===== src/rtl/mem_access_unit.sv =====
// mem_access_unit
//   Load/store sequencer between the CPU datapath and a word-wide DataMemory.
//   It turns byte/halfword/word requests into word-aligned memory cycles.
//   Sub-word stores are done as read-modify-write. Loads come back as a
//   one-cycle response pulse, sign- or zero-extended.
//
//   Optional feature macro: LSU_MISALIGN_TRAP_EN
//     defined   : misaligned halfword/word requests are trapped. They go
//                 straight to RESP with rsp_err=1 and issue no memory cycle.
//     undefined : the offending low address bits are ignored, and rsp_err
//                 always reads 0.
//
//   Ports
//     CLK, Reset              clock and synchronous active-high reset
//     req_valid/we/size/unsigned/addr/wdata
//                             request, sampled only in IDLE
//     busy                    high whenever the FSM is not in IDLE
//     rsp_valid/rdata/err     one-cycle completion pulse with its data and flag
//     DAddr, DataIn, RD, WR   memory side; RD and WR are active low
//     DataOut                 memory read data, combinational while RD=0
module mem_access_unit #(
  parameter int ADDR_W = 32
) (
  input  logic              CLK,
  input  logic              Reset,
  input  logic              req_valid,
  input  logic              req_we,
  input  logic [1:0]        req_size,
  input  logic              req_unsigned,
  input  logic [ADDR_W-1:0] req_addr,
  input  logic [31:0]       req_wdata,
  output logic              busy,
  output logic              rsp_valid,
  output logic [31:0]       rsp_rdata,
  output logic              rsp_err,
  output logic [ADDR_W-1:0] DAddr,
  output logic [31:0]       DataIn,
  output logic              RD,
  output logic              WR,
  input  logic [31:0]       DataOut
);

  typedef enum logic [1:0] {IDLE, READ, WRITE, RESP} state_t;

  localparam logic [1:0] SZ_BYTE = 2'b00;
  localparam logic [1:0] SZ_HALF = 2'b01;
  localparam logic [1:0] SZ_WORD = 2'b10;

  state_t      state_reg;
  logic        we_reg;
  logic [1:0]  size_reg;      // normalised: size 11 is stored as word
  logic        unsigned_reg;
  logic [1:0]  off_reg;       // low address bits of the accepted request
  logic [31:0] wdata_reg;

  logic [1:0]  size_norm;
  logic        misalign;
  logic [1:0]  lane_off;
  logic [4:0]  lane_shift;
  logic [31:0] shifted;
  logic [31:0] load_data;
  logic [31:0] lane_mask;
  logic [31:0] merged;

  assign size_norm = (req_size == 2'b11) ? SZ_WORD : req_size;

`ifdef LSU_MISALIGN_TRAP_EN
  assign misalign = ((size_norm == SZ_HALF) && req_addr[0]) ||
                    ((size_norm == SZ_WORD) && (req_addr[1:0] != 2'b00));
`else
  assign misalign = 1'b0;
`endif

  // Lane selection and extraction use only the latched request fields.
  // Without trapping, a halfword keeps addr[1] and a word is forced to offset 0.
  always_comb begin
    lane_off  = 2'b00;
    load_data = DataOut;
    lane_mask = 32'hFFFF_FFFF;
    case (size_reg)
      SZ_BYTE: lane_off = off_reg;
      SZ_HALF: lane_off = {off_reg[1], 1'b0};
      default: lane_off = 2'b00;
    endcase
    lane_shift = {lane_off, 3'b000};
    shifted    = DataOut >> lane_shift;
    case (size_reg)
      SZ_BYTE: begin
        load_data = unsigned_reg ? {24'h0, shifted[7:0]}
                                 : {{24{shifted[7]}}, shifted[7:0]};
        lane_mask = 32'h0000_00FF << lane_shift;
      end
      SZ_HALF: begin
        load_data = unsigned_reg ? {16'h0, shifted[15:0]}
                                 : {{16{shifted[15]}}, shifted[15:0]};
        lane_mask = 32'h0000_FFFF << lane_shift;
      end
      default: begin
        load_data = DataOut;
        lane_mask = 32'hFFFF_FFFF;
      end
    endcase
    // Read-modify-write: keep the unselected lanes of the word just read.
    merged = (DataOut & ~lane_mask) | ((wdata_reg << lane_shift) & lane_mask);
  end

  // All outputs are registered. Each output is loaded with the value that
  // belongs to the state being entered, so it is valid for that whole cycle.
  always_ff @(posedge CLK) begin
    if (Reset) begin
      state_reg    <= IDLE;
      we_reg       <= 1'b0;
      size_reg     <= SZ_BYTE;
      unsigned_reg <= 1'b0;
      off_reg      <= 2'b00;
      wdata_reg    <= 32'h0;
      busy         <= 1'b0;
      rsp_valid    <= 1'b0;
      rsp_rdata    <= 32'h0;
      rsp_err      <= 1'b0;
      DAddr        <= '0;
      DataIn       <= 32'h0;
      RD           <= 1'b1;
      WR           <= 1'b1;
    end else begin
      case (state_reg)
        IDLE: begin
          if (req_valid) begin
            we_reg       <= req_we;
            size_reg     <= size_norm;
            unsigned_reg <= req_unsigned;
            off_reg      <= req_addr[1:0];
            wdata_reg    <= req_wdata;
            busy         <= 1'b1;
            if (misalign) begin
              state_reg <= RESP;
              rsp_valid <= 1'b1;
              rsp_err   <= 1'b1;
              rsp_rdata <= 32'h0;
            end else if (req_we && (size_norm == SZ_WORD)) begin
              // A full-word store needs no read, so it goes straight to WRITE.
              state_reg <= WRITE;
              DAddr     <= {req_addr[ADDR_W-1:2], 2'b00};
              DataIn    <= req_wdata;
              WR        <= 1'b0;
            end else begin
              state_reg <= READ;
              DAddr     <= {req_addr[ADDR_W-1:2], 2'b00};
              RD        <= 1'b0;
            end
          end
        end
        READ: begin
          RD <= 1'b1;
          if (we_reg) begin
            state_reg <= WRITE;
            DataIn    <= merged;
            WR        <= 1'b0;
          end else begin
            state_reg <= RESP;
            DAddr     <= '0;
            rsp_valid <= 1'b1;
            rsp_rdata <= load_data;
          end
        end
        WRITE: begin
          state_reg <= RESP;
          WR        <= 1'b1;
          DAddr     <= '0;
          DataIn    <= 32'h0;
          rsp_valid <= 1'b1;
          rsp_rdata <= 32'h0;
        end
        default: begin  // RESP
          state_reg <= IDLE;
          busy      <= 1'b0;
          rsp_valid <= 1'b0;
          rsp_rdata <= 32'h0;
          rsp_err   <= 1'b0;
        end
      endcase
    end
  end

endmodule


===== config.mk =====
export PLATFORM = ihp-sg13g2
export DESIGN_NAME = mem_access_unit
export DESIGN_NICKNAME = d
export VERILOG_FILES = /design/src/rtl/mem_access_unit.sv
export SDC_FILE = /design/constraint.sdc
export NUM_CORES = 1
export LEC_CHECK = 0
export BUFFER_PORTS_ARGS = -buffer_cell sg13g2_buf_2
export CELL_PAD_IN_SITES_DETAIL_PLACEMENT = 0
export CELL_PAD_IN_SITES_GLOBAL_PLACEMENT = 1
export CORE_UTILIZATION = 36
export CTS_CLUSTER_SIZE = 5
export DETAILED_ROUTE_END_ITERATION = 6
export GPL_TIMING_DRIVEN = 0
export PLACE_DENSITY_LB_ADDON = 0.1
export REMOVE_ABC_BUFFERS = 1
export SLEW_MARGIN = 20
export SYNTH_ARGS = -nofsm -noshare
export SYNTH_HDL_FRONTEND = slang
export SYNTH_SLANG_ARGS = --single-unit

===== constraint.sdc =====
create_clock -name CLK -period 1.7 [get_ports CLK]
set_clock_uncertainty 0.1 [all_clocks]
set_input_delay 0.17 -clock CLK [delete_from_list [all_inputs] [get_ports CLK]]
set_output_delay 0.17 -clock CLK [all_outputs]
set_load 0.01 [all_outputs]

Word-level counts from Yosys, hierarchy flattened
Cells that the tools add are included.

operators by class
  reduce and logical (&&, ||, !) cells = 12
  shifts and indexed selects = 4
  bitwise gates (word level) = 6
  multiplexer cells = 30
  equality and inequality tests = 10

operator list
  cell                                                 number
  two-way mux 32 bit                                   8
  one-hot mux 32 bit (2 select lines)                  3
  one-hot mux 32 bit (3 select lines)                  2
  bitwise AND 32 bit                                   2
  inverter 32 bit                                      1
  OR 32 bit                                            1
  << shifter 16 x 5 -> 32 bit, first input constant    1
  << shifter 32 x 5 -> 32 bit                          1
  << shifter 8 x 5 -> 32 bit, first input constant     1
  >> shifter 32 x 5 -> 16 bit                          1
  inequality test 2 bit, second input constant         5
  two-way mux 1 bit                                    8
  equality test 2 bit, second input constant           3
  two-way mux 2 bit                                    3
  one-hot mux 1 bit (3 select lines)                   2
  one-hot mux 2 bit (3 select lines)                   1
  AND reduction 2 bit                                  3
  AND reduction 3 bit                                  2
  equality test 2 x 1 -> 1 bit, second input constant  2
  zero test 2 bit                                      2
  one-hot mux 1 bit (2 select lines)                   2
  one-hot mux 2 bit (2 select lines)                   1
  AND reduction 4 bit                                  1
  nonzero test 3 bit                                   1
  other kinds (4)                                      5

word-level totals
  input port bits = 103
  flip-flop bits (word level) = 140
  logic and storage cells = 75
  output and inout port bits = 101

Logic depth before layout (Yosys ltp)
Gate-level depths: netlist (run 1).

  depth after elaboration = 9
  depth in mapped cells = 9
  depth with buffers taken out = 5

Worst setup path after synthesis (run 1)
Ideal clock, no wire load.

  path kind = reg2reg
  start point = register size_reg[0]
  end point = register rsp_rdata[27]
  buffers on the path = 2
  path slack = 0.394 ns
  cell stages (with the launch flop) = 8
  arrival time = 1.068 ns
  required time = 1.462 ns
  setup time = 0.138 ns
  clock period less this slack = 1.306 ns
  cell sequence = dfrbpq_1 > nand2b_2 > mux2_1 > a221oi_1 > o21ai_1 > buf_4 > buf_16 > a221oi_1

between the ends
  word-level cells in the longest chain between the ends = 7
  elaborated cells between the ends (all ways) = 9
  classes of those cells = eq/ne (1); shift (1); mux (6); reduce/logical (1)

RTL lines
  item                                                             RTL line  RTL
  from (decl)                                                      51        logic [1:0] size_reg;
  from (signal assigned)                                           130       size_reg <= size_norm;
  equality test 2 x 1 -> 1 bit or zero test 2 bit (tied branches)  80, 87
  one-hot mux 2 bit (2 select lines)                               80        case (size_reg)
  >> shifter 32 x 5 -> 16 bit                                      86        shifted = DataOut >> lane_shift;
  two-way mux 32 bit (on tied branches)                            94, 89
  one-hot mux 32 bit (2 select lines) (*)                          87        case (size_reg)
  two-way mux 32 bit (*)                                           155       if (we_reg) begin
  one-hot mux 32 bit (2 select lines) (*)                          126       case (state_reg)
  to (signal assigned)                                             163       rsp_rdata <= load_data;
  to (decl)                                                        34        output logic [31:0] rsp_rdata,

Every way passes the cells marked *; elsewhere a longest branch is shown, timed or not. The select of a mux whose other input is x is not followed.
A chain may end at the register's enable or synchronous reset.

Worst setup path after layout (run 1)
  start point = register state_reg[0]
  end point = register rsp_rdata[8]

between the ends
  word-level cells in the longest chain between the ends = 3
  elaborated cells between the ends (all ways) = 6
  classes of those cells = eq/ne (2); mux (1); bitwise (1); reduce/logical (2)

RTL lines
  item                                                                      RTL line  RTL
  from (decl)                                                               49        state_t state_reg;
  from (signal assigned)                                                    111       state_reg <= IDLE;
  from (signal assigned)                                                    136       state_reg <= RESP;
  from (signal assigned)                                                    142       state_reg <= WRITE;
  equality test 2 x 1 -> 1 bit or zero test 2 bit (tied branches)           126
  inequality test 2 bit (no source line) or inverter 1 bit (tied branches)  -
  AND reduction 2 bit (no source line)                                      -

Parallel ways exist; a longest one is shown, timed or not.

==> impl_summary.md, run 1 <==
Outcome
The flow ran to the end, but the final reports show violations. The checks that failed: fanout limit.

Critical path
The combined buffer and inverter count along the critical path is 8. The critical path is of the register to register type. The biggest fanout along the worst timing path is 8. The cell with the largest stage delay on the worst path is dfrbpq_2. The critical path launch point type is a register. The critical path data arrival time is 1.74 ns. Data on the critical path is required at its endpoint by 1.82 ns. In this design, the critical path's most frequently occurring cell is buf_4. In this design, the largest share of critical-path delay is due to buffers and inverters. The signal on the critical path passes through buf_8 > inv_8 > buf_8 > nor2_1 > nor2_1 > buf_4 > buf_4 > buf_4 > buf_2 > buf_4 > a221oi_1 > a221oi_1. STA classifies the critical path endpoint as a register. In this design, the stage delay of the slowest critical-path cell is 0.20 ns.

Logic synthesis
Counting distinct cell types in the post-synthesis netlist gives 28. The primary flip-flop cell chosen by synthesis mapping is dfrbpq_1. For this run, the number of Yosys warnings is 1. The netlist area before placement is 13230 sq um. The sequential area share after synthesis is 0.5109. A synthesized cell averages 16.24 sq um. The total of flip-flops plus latches after synthesis is 138. In the synthesized netlist, the number of instances is 815.

Placed design
Input and output buffers added on the ports amount to 200. The placed cell area is 16150 sq um. The HPWL after detailed placement is 32.41 mm. The last weighted congestion value of the routability-driven placer is 0.5080.

Floorplan
The tap cell count is 0. The number of I/O pins is 204. In this run the core area contains 50 standard-cell rows. For this configuration, the core starts out at a cell density of 0.3665. The die covers 51410 sq um.

The die width is 226.7 um. The die height is 226.7 um. The core region is 36110 sq um.

Routing
The number of design-rule violations left by the first detailed-router iteration is 487. In the routed layout, each cell is associated on average with a via count of 5.719. The sum of routed wire length over all layers is 42.78 mm. Dividing the detail-routed wire length by the instance count gives 31.79 um. The number of remaining DRC errors is 0. The number of nets still failing antenna checks after routing is 0. The via count is 7698. The number of iterations in the first detailed-routing pass is 5.

Power
Of the total power, registers draw 0.454. The share of total power dissipated in combinational logic is 0.173. Power spread over the standard cell area amounts to 551.6 nW/um^2. Across the VDD grid, the largest voltage drop is 13210 uV.

After layout, the design draws a total of 0.01089 W. Cell internal power was estimated by the tool at 0.008446 W. The switching portion of total power is 0.2240. In this run the static leakage power is 1155 nW.

The share of power burned in the clock network is 0.372. The switching power total is 0.002439 W.

Clock network
The clock latency of the later-clocked register in the worst-skew pair is 0.37 ns. CTS built an H-tree with a depth of 5. For this design, the sink count on the clock tree is 138. The clock passes through at most 3 buffers.

After clock tree synthesis, the clock-pin slew on the worst setup and hold paths is 0.03 ns. TritonCTS created 49 clock buffers. TritonCTS built the clock tree. The tree is rooted in a buf_8.

Worst hold path
The worst hold path belongs to the class primary input to register.

Timing
Of the available clock period, the critical path in the final layout requires 0.9553. The maximum clock frequency is 0.6158 GHz. The number of endpoints with negative hold slack in the final report is 0. The remaining max-slew budget at the tightest pin is 0.8198. Setup violations remaining at the end of the flow were counted as 0. At the pin with the least slew margin, the transition time is 0.4518 ns. The max-fanout violation count came to 1. The shortest period the worst path allows is 1.624 ns. Setup repair after global routing could not meet its margin everywhere.

The total count of max-transition violations in the final report came to 0.

Flow run
Max-cap violations in this run came to 0.

Layout
The area added between synthesis and finish is 49.14%. The fraction of final layout cells with drive strength greater than 1 is 0.2407. Counting the fill cells in the layout gives 2057. The number of antenna cells inserted is 0.

After routing the design area is 19740 sq um. At the end of the flow, the number of nets in the layout was 1441.

GRT
The overall fraction of global-route tracks in use is 0.1093. Entering global routing, the biggest net connects 17 pins. Summed over all layers, the global routing overflow is 0. The number of global-route vias before repair came to 7966. The initial antenna violation count is 0.

The first global-routing pass estimated 62.18 mm of wire.
[layout by cell type (no fill, tap or decap), types with 3 or more instances in the layout]
cell,n
inv_1,56
nor2_2,4
mux4_1,7
buf_1,65
a22oi_1,40
buf_8,44
buf_4,17
nand3b_1,3
o21ai_1,38
nor2_1,35
nor3_1,16
nand3_1,32
tiehi,138
dfrbpq_2,4
buf_16,16
a221oi_1,64
nand2_1,143
mux2_1,27
nor2b_1,18
dlygate4sd3_1,92
tielo,3
a21oi_1,103
and2_1,4
dfrbpq_1,134
buf_2,230
[worst reg2reg max path: stages, from the launching register on]
cell      delay [ns]
dfrbpq_2        0.20
buf_8           0.10
inv_8           0.05
buf_8           0.09
nor2_1          0.05
nor2_1          0.08
buf_4           0.11
buf_4           0.11
buf_4           0.12
buf_2           0.10
buf_4           0.12
a221oi_1        0.08
a221oi_1        0.16
[kinds of logic after synthesis]
| logic type | Yosys count | synth area share |
|---|---|---|
| AND/OR/NAND/NOR | 265 | 0.1585 |
| AO/OA/AOI/OAI | 247 | 0.2013 |
| flip-flops | 138 | 0.5109 |
| buffers and inverters | 129 | 0.07103 |
| multiplexers | 34 | 0.05718 |
| other | 2 | 0.001097 |
[layer usage]
layer   track usage  vias up  routed length, um
Metal1            -     3919                  -
Metal2       0.2632     3633              21870
Metal3       0.1807      146              19820
Metal4     0.001618        0               1094
Metal5            0        -                  0
[per-stage QoR]
stage / setup TNS, ns / util / hold WS, ns / setup slack (ns) / cells
2_1_floorplan: -32.91 / - / 0.1227 / -0.9247 / 872
3_3_place_gp: -191.61 / 0.4258 / 0.1718 / -2.681 / 1072
3_5_place_dp: -76.69 / 0.4473 / 0.1802 / -1.214 / 1179
4_1_cts: 0 / 0.5427 / 0.002380 / 0.01041 / 1340
5_1_grt: -0.007677 / 0.5466 / 0.02204 / -0.004268 / 1346
6_report: 0 / 0.5466 / 0.02045 / 0.07607 / 1346
[cell usage after synthesis, drive strengths merged (7+ instances only)]
| cell | number | area (sq um) |
|---|---|---|
| mux2 | 27 | 489.9 |
| a221oi | 64 | 929.0 |
| o21ai | 38 | 344.7 |
| nor2 | 39 | 283.0 |
| nand3 | 32 | 290.3 |
| nand2 | 145 | 1056 |
| a22oi | 40 | 433.9 |
| a21oi | 104 | 943.5 |
| buf | 82 | 682.2 |
| nor3 | 17 | 161.5 |
| mux4 | 7 | 266.7 |
| nor2b | 18 | 163.3 |
| inv | 47 | 257.6 |
| dfrbpq | 138 | 6760 |
[final cells by class]
class,count,area [sq um],share of cell area
multi-input cells,546,5552,0.2813
clock inverters,10,54.43,0.002758
repair buffers,415,4567,0.2314
inverters,47,268.5,0.01361
clock buffers,49,1504,0.07621
flip-flops and latches,138,6768,0.3429
tie cells,141,1023,0.05185
[worst paths after layout]
| kind | slack (ns) | end | depth (start not counted) | startpoint |
|---|---|---|---|---|
| worst max-delay path | 0.08 | rsp_rdata[8] | 12 | state_reg[0] |
| worst min-delay path | 0.02 | rsp_rdata[9] | 3 | DataOut[9] |
| worst max register to register | 0.08 | rsp_rdata[8] | 12 | state_reg[0] |
| worst min register to register | 0.19 | DataIn[0] | 2 | DataIn[0] |
[power groups by stage]
stage / Sequential (W) / Clock (W) / Combinational, W
after floorplan: 0.00502 / 0 / 0.000681
after global placement: 0.00501 / 0 / 0.00142
after detailed placement: 0.00498 / 0 / 0.00159
after CTS: 0.00495 / 0.00408 / 0.00185
after global routing: 0.00497 / 0.00424 / 0.00207
final: 0.00495 / 0.00405 / 0.00189
[repair_timing]
item,4_1_cts,5_1_grt
gates resized for setup,73,23
gates cloned,0,0
setup buffers,14,6
endpoints found under the setup margin,133,106
hold buffers,92,0
hold endpoints to repair,123,0
pin swaps,6,2
No activity file was read; power rests on OpenSTA's default activity.
==> run 2: changes to the inputs <==
Clock period 1.7 ns to 1.4 ns, I/O delays scaled along.
==> run 2 against run 1 <==
  * The run ends with fanout limit, setup timing unresolved
  * Combinational power is 42% higher
  * Clock-buffer cell count stayed put
  * Global-route usage is 0.14 points higher
  * Routed wire length is 1.9% higher
  * Sequential power is 21% higher
  * Flip-flop and latch count stayed put
  * Cell count is 3.2% higher
==> impl_summary.md, run 2 (synthesized netlist as in run 1, its figures left out) <==
GRT
The number of global-route vias before repair was 8112 (+1.8%). The leftover overflow at the end of global routing was 0 (unchanged). The initial antenna violation count was 0 (unchanged). The largest net degree at the start of global routing is 17 (unchanged).

The wire length of the first global-routing pass is 63.08 mm (+1.4%). The overall fraction of global-route tracks in use is 0.1107 (+0.001352).

Timing
The final hold slack came to 0.01353 ns (-0.006917 ns). Setup repair after global routing could not meet its margin everywhere. The shortest period the worst path allows is 1.471 ns (-0.1532 ns). The remaining max-slew budget at the tightest pin was 0.8906 (+0.07081). The maximum clock frequency is 0.6799 GHz (+10%). The number of endpoints with negative hold slack in the final report is 0 (unchanged). The max-fanout violation count is 1 (unchanged). The final setup slack of the worst path is -0.07072 ns (-0.1468 ns). The total count of max-transition violations in the final report is 0 (unchanged). The number of failing setup endpoints in the final timing report came to 37 (+37). The final clock period utilization by the worst path came to 1.051 (+0.09526). The transition time at the pin with the least slew margin is 0.2743 ns (-0.1776 ns).

Critical path
The reg-to-reg critical path startpoint is size_reg[0]. The critical path data arrival time is 1.59 ns (-0.15 ns). STA classifies the critical path endpoint as a register.

The data required time of the critical path is 1.52 ns (-0.30 ns). The start point of the critical path is size_reg[0]. The biggest fanout along the worst timing path is 8 (unchanged). The critical path class is register to register. STA classifies the critical path startpoint as a register.

Worst hold path
The worst hold path belongs to the class primary input to register. In this run the most critical hold path is launched from DataOut[7].

Outcome
The checks that failed: fanout limit, setup timing. The run finished, with violations left.

Clock network
The maximum clock path buffer count was 3 (unchanged). The tree is rooted in a buf_8. The total clock buffers created by CTS is 49 (unchanged).

The clock latency of the later-clocked register in the worst-skew pair is 0.37 ns (about the same). The CTS tree is built. The depth of the CTS H-tree came to 5 (unchanged). The TritonCTS sink count came to 138 (unchanged). The register clock-pin slew on the reported worst setup and hold paths is 0.03 ns (about the same).

Layout
The post-route non-filler standard cell count was 1389 (+3.2%). The area added between synthesis and finish is 57.60%. The fraction of final layout cells with drive strength greater than 1 was 0.2750 (+0.03430).

The net total in the final layout is 1484 (+3.0%). The number of antenna cells inserted was 0 (unchanged). The top cell types in the final layout, fill and taps aside, are buf_2, nand2_1, tiehi. The most common cell after layout, fill and taps aside is buf_2.

Placed design
The port buffer count is 200 (unchanged). The number of placed cells counting well taps is 1179 (unchanged). The detailed placer's ending HPWL came to 32.41 mm (unchanged). The last weighted congestion value of the routability-driven placer is 0.5080 (unchanged).

Floorplan
The area inside the core boundary is 36110 sq um (unchanged). The starting density of the core is 0.3665 (unchanged). The die height came to 226.7 um (unchanged). The floorplan row count is 50 (unchanged). The die width came to 226.7 um (unchanged). The floorplan die area was 51410 sq um (unchanged).

The number of I/O pins is 204 (unchanged). The tap cell count is 0 (unchanged).

Routing
The number of design-rule violations left by the first detailed-router iteration is 424 (-13%). The number of remaining DRC errors was 0 (unchanged). The average via count per standard cell is 5.653 (-1.2%). The sum of routed wire length over all layers came to 43.58 mm (+1.9%). The number of nets still failing antenna checks after routing is 0 (unchanged). The routed length per placed instance is 31.38 um (-1.3%). The number of iterations in the first detailed-routing pass is 4 (-1). The via count was 7852 (+2.0%).

Power
The power per cell area is 652.1 nW/um^2 (+18%). The leakage power summed over all cells was 1118 nW (-3.2%). The peak supply drop is 12110 uV (-8.3%). The overall power consumption was 0.01360 W (+25%).

Flow run
The number of violations of the max-capacitance limit is 0 (unchanged).
==> run 2: changes by cell type in the layout (fill, tap and decap cells not counted), sizes merged <==
cell / before / now
buf: 372 / 408
dlygate4sd3: 92 / 99
==> run 2: what timing repair did <==
item                                    4_1_cts  5_1_grt
hold buffers                                 99        0
endpoints found under the setup margin      137      121
endpoints found under the hold margin       127        0
pin swaps                                    54       50
gates resized for setup                     154       50
setup buffers                                50       12
==> run 2: final cells by class <==
| cell class | count | area (sq um) |
|---|---|---|
| repair buffers | 458 | 5628 |
| fillers | 1974 | 15250 |
| inverters | 47 | 272.2 |
| flip-flops and latches | 138 | 6768 |
| clock inverters | 10 | 54.43 |
| clock buffers | 49 | 1504 |
| tie cells | 141 | 1023 |
| multi-input cells | 546 | 5606 |
==> run 2: metal layers <==
metal	part of all wire	wire length, um	vias up	GRT usage
Metal4	0.028	1209	4	0.003151
Metal1	-	-	4009	-
Metal2	0.52	22510	3667	0.2669
Metal5	0.00050	22	-	0
Metal3	0.46	19840	172	0.1814
==> run 2: through the flow <==
step / setup TNS [ns] / util / worst slack, ns / cell area [sq um]
finish: -1.380 / 0.5776 / -0.07072 / 20860
global route: -5.068 / 0.5776 / -0.1664 / 20860
CTS: -2.217 / 0.5686 / -0.1134 / 20530
detailed placement: -116.95 / 0.4473 / -1.514 / 16150
global placement: -232.86 / 0.4258 / -2.981 / 15380
floorplan: -60.11 / - / -1.225 / 13560
==> run 2: power by group <==
part	switching, W	total, W	internal (W)
Clock	0.00151	0.00491	0.00341
Combinational	0.00137	0.00268	0.00131
Sequential	0.000152	0.00601	0.00586
==> run 2: path summary, 6_finish.rpt <==
kind | end | slack, ns | cells after the start
hold reg to reg | DataIn[0] | 0.19 | 2
setup reg to reg | rsp_rdata[19] | -0.07 | 9
setup / recovery | rsp_rdata[19] | -0.07 | 9
hold / removal | DataIn[7] | 0.01 | 4
==> run 2: worst max-delay path: stages (launching register included) <==
cell and delay (ns):
dfrbpq_2 0.19, buf_8 0.08, nand2b_2 0.13, mux2_1 0.15, a221oi_1 0.14, buf_2 0.12, o21ai_1 0.06, buf_2 0.12
buf_8 0.10, a221oi_1 0.14
==> run 3: changes to the inputs <==
Settings changed: BUFFER_PORTS_ARGS -buffer_cell sg13g2_buf_2 to -buffer_cell sg13g2_buf_1.
==> run 3 against run 2 <==
  * The run still ends with fanout limit, setup timing unresolved
  * Combinational power rose by 7%
  * Routed wire length rose by 1.2%
  * Sequential share of layout area fell by 0.22 points
  * Via count rose by 0.97%
  * Hold slack improved by 0.014 ns
  * Maximum frequency rose by 0.75%
  * Cell count rose by 0.43%
  * Largest power group unchanged
  * Highest routed layer unchanged
==> impl_summary.md, run 3 (synthesized netlist as in run 1, its figures left out) <==
Routing
The Metal2 routed wirelength after detailed routing is 21.87 mm (-2.8%). The amount of wire on Metal3 after detailed routing is 20.89 mm (+5.3%). The total length of routed Metal4 wires is 1.291 mm (+6.8%).

The number of iterations in the first detailed-routing pass is 4 (unchanged). The number of nets still failing antenna checks after routing came to 0 (unchanged). The number of remaining DRC errors is 0 (unchanged). The via count is 7928 (+0.97%). The number of design-rule violations left by the first detailed-router iteration came to 539 (+27%). The average via count per standard cell came to 5.683 (+0.53%). The sum of routed wire length over all layers is 44.11 mm (+1.2%). The routed length per placed instance is 31.62 um (+0.79%).

Power
The overall power consumption came to 0.01378 W (+1.3%). The portion of total power attributed to sequential cells was 0.436 (-0.006). The leakage power summed over all cells came to 1099 nW (-1.7%).

The share of power burned in the clock network was 0.357 (-0.004). The switching power total was 0.003089 W (+2.1%). The power per cell area came to 656.1 nW/um^2 (+0.62%).

The switching portion of total power is 0.2242 (+0.001800). The internal portion of total power is 0.01069 W (+1.1%). The peak supply drop came to 20040 uV (+66%).

The relative contribution of combinational cells to total power is 0.207 (+0.010).

Layout
Compared with the post-synthesis result, the final layout area differs by 58.67%. The fill cell total of the finished layout came to 1999 (+1.3%). The number of antenna cells inserted was 0 (unchanged). The multi-input gate area in the final layout is 5639 sq um (+0.58%).

The fraction of the core area covered by cells at the end of the flow came to 0.5816 (+0.003920). The net total in the final layout is 1490 (+0.40%). The final design area excluding fillers is 21000 sq um (+0.68%). The register cell area after layout was 6768 sq um (unchanged).

The library cell used most frequently in the layout, excluding fill and tap cells, is buf_1. The fraction of final layout cells with drive strength greater than 1 is 0.1384 (-0.1367). The library cells used most frequently in the layout, excluding fill and tap cells, are buf_1, nand2_1, tiehi.

Timing
The summed negative setup slack over all endpoints is -0.5070 ns (+0.8730 ns). The number of failing setup endpoints in the final timing report is 25 (-32%). The final clock period utilization by the worst path is 1.043 (-0.007770).

The transition time at the pin with the least slew margin is 0.2815 ns (+0.007221 ns). The final setup slack of the worst path is -0.05984 ns (+0.01088 ns). The total count of max-transition violations in the final report is 0 (unchanged).

The maximum clock frequency is 0.6850 GHz (+0.75%). The remaining max-slew budget at the tightest pin is 0.8877 (-0.002880). The max-fanout violation count is 1 (unchanged). Setup repair after global routing could not meet its margin everywhere. The number of endpoints with negative hold slack in the final report is 0 (unchanged). The shortest period the worst path allows was 1.460 ns (-0.01088 ns).

Critical path
The setup path with the least slack is of type register to register. STA classifies the critical path startpoint as a register. The type of element capturing the critical path is a register.

The most critical setup path has its endpoint at rsp_rdata[15]. The biggest fanout along the worst timing path came to 8 (unchanged). The data required time of the critical path is 1.52 ns (about the same).

In this run the critical register-to-register path is captured at rsp_rdata[15]. The slack of the worst reg-to-reg path came to -0.06 ns (about the same). The depth of the worst register-to-register path was 9 (unchanged).

In this run the worst setup path begins at size_reg[1]. The reg-to-reg critical path startpoint is size_reg[1]. The critical path data arrival time came to 1.58 ns (about the same).

GRT
The wire length of the first global-routing pass is 63.73 mm (+1.0%). The number of global-route vias before repair is 8157 (+0.55%). The overall fraction of global-route tracks in use is 0.1122 (+0.001465). The largest net degree at the start of global routing is 17 (unchanged). The initial antenna violation count is 0 (unchanged). The leftover overflow at the end of global routing was 0 (unchanged).

Floorplan
The starting density of the core was 0.3665 (unchanged). The number of I/O pins was 204 (unchanged). The tap cell count was 0 (unchanged). The die width was 226.7 um (unchanged). The area inside the core boundary is 36110 sq um (unchanged). The floorplan row count came to 50 (unchanged). The floorplan die area is 51410 sq um (unchanged). The die height was 226.7 um (unchanged).

Placed design
The port buffer count is 200 (unchanged). The placed cell area is 15770 sq um (-2.4%). The last weighted congestion value of the routability-driven placer came to 0.5073 (-0.14%). The pre-CTS setup slack is -1.551 ns (-0.03674 ns).

The detailed placer's ending HPWL came to 32.44 mm (about the same).

Outcome
The flow ran to the end, but the final reports show violations. The final reports fail on fanout limit, setup timing.

Clock network
The maximum clock path buffer count is 3 (unchanged). The total clock buffers created by CTS is 49 (unchanged). The register clock-pin slew on the reported worst setup and hold paths is 0.03 ns (about the same). The depth of the CTS H-tree was 5 (unchanged). The CTS tree is built. The master cell of the clock root buffer is buf_8.

The clock latency of the later-clocked register in the worst-skew pair is 0.37 ns (about the same). The TritonCTS sink count came to 138 (unchanged).

Worst hold path
The worst hold path belongs to the class primary input to register.

Flow run
The number of violations of the max-capacitance limit came to 0 (unchanged).
-- run 3: cell types whose count changed in the layout (fill, tap and decap cells not counted), moves of 8 or more --
cell	before	now
a21oi_1	103	95
a21oi_2	1	9
buf_1	62	267
buf_16	19	32
buf_2	228	29
buf_4	22	12
-- run 3: final cells by class --
cell class              count  area share
clock buffers              49     0.07163
flip-flops and latches    138      0.3223
inverters                  47     0.01374
tie cells                 141     0.04873
clock inverters            10    0.002592
repair buffers            464      0.2724
multi-input cells         546      0.2686
-- run 3: metrics by stage --
stage / instances / hold WS, ns
after detailed placement: 1176 / 0.1835
after floorplan: 872 / 0.09272
after CTS: 1363 / 0.0005416
final: 1395 / 0.02718
after global routing: 1395 / 0.01359
after global placement: 1072 / 0.1805
-- run 3: layer usage --
metal / GRT usage / part of all wire / vias to the layer above
Metal2: 0.2652 / 0.50 / 3709
Metal3: 0.1899 / 0.47 / 185
Metal4: 0.0005960 / 0.029 / 7
Metal1: - / - / 4027
Metal5: 0 / 0.0014 / -
-- run 3: timing repair --
action,CTS,global route
hold buffers,94,0
pin swaps,90,61
endpoints found under the setup margin,137,107
hold endpoints to repair,122,0
setup buffers,43,35
gates resized for setup,166,82
-- run 3: critical path, cell delays in order, from the launching register on --
cell	delay, ns
dfrbpq_2	0.20
buf_8	0.09
buf_16	0.07
nor2_2	0.03
mux2_1	0.11
a221oi_1	0.23
buf_2	0.14
nand2_2	0.08
buf_8	0.11
a221oi_1	0.14
-- run 3: power groups by stage --
stage | sequential (W) | clock, W | combinational, W
2_1_floorplan | 0.00609 | 0 | 0.000827
3_3_place_gp | 0.00608 | 0 | 0.00166
3_5_place_dp | 0.00604 | 0 | 0.00184
4_1_cts | 0.00600 | 0.00495 | 0.00247
5_1_grt | 0.00603 | 0.00514 | 0.00308
6_report | 0.00601 | 0.00492 | 0.00286
-- run 3: worst min-delay path by stage --
stage / startpoint / to / slack [ns] / cells past startpoint
global placement: DAddr[9] / DAddr[9] / 0.18 / 2
floorplan: Reset / DAddr[10] / 0.09 / 1
detailed placement: DataIn[7] / DataIn[7] / 0.18 / 2
global route: DataOut[1] / DataIn[1] / 0.01 / 4
finish: DataOut[1] / DataIn[1] / 0.03 / 4
CTS: DataOut[1] / DataIn[1] / 0.0005 / 4
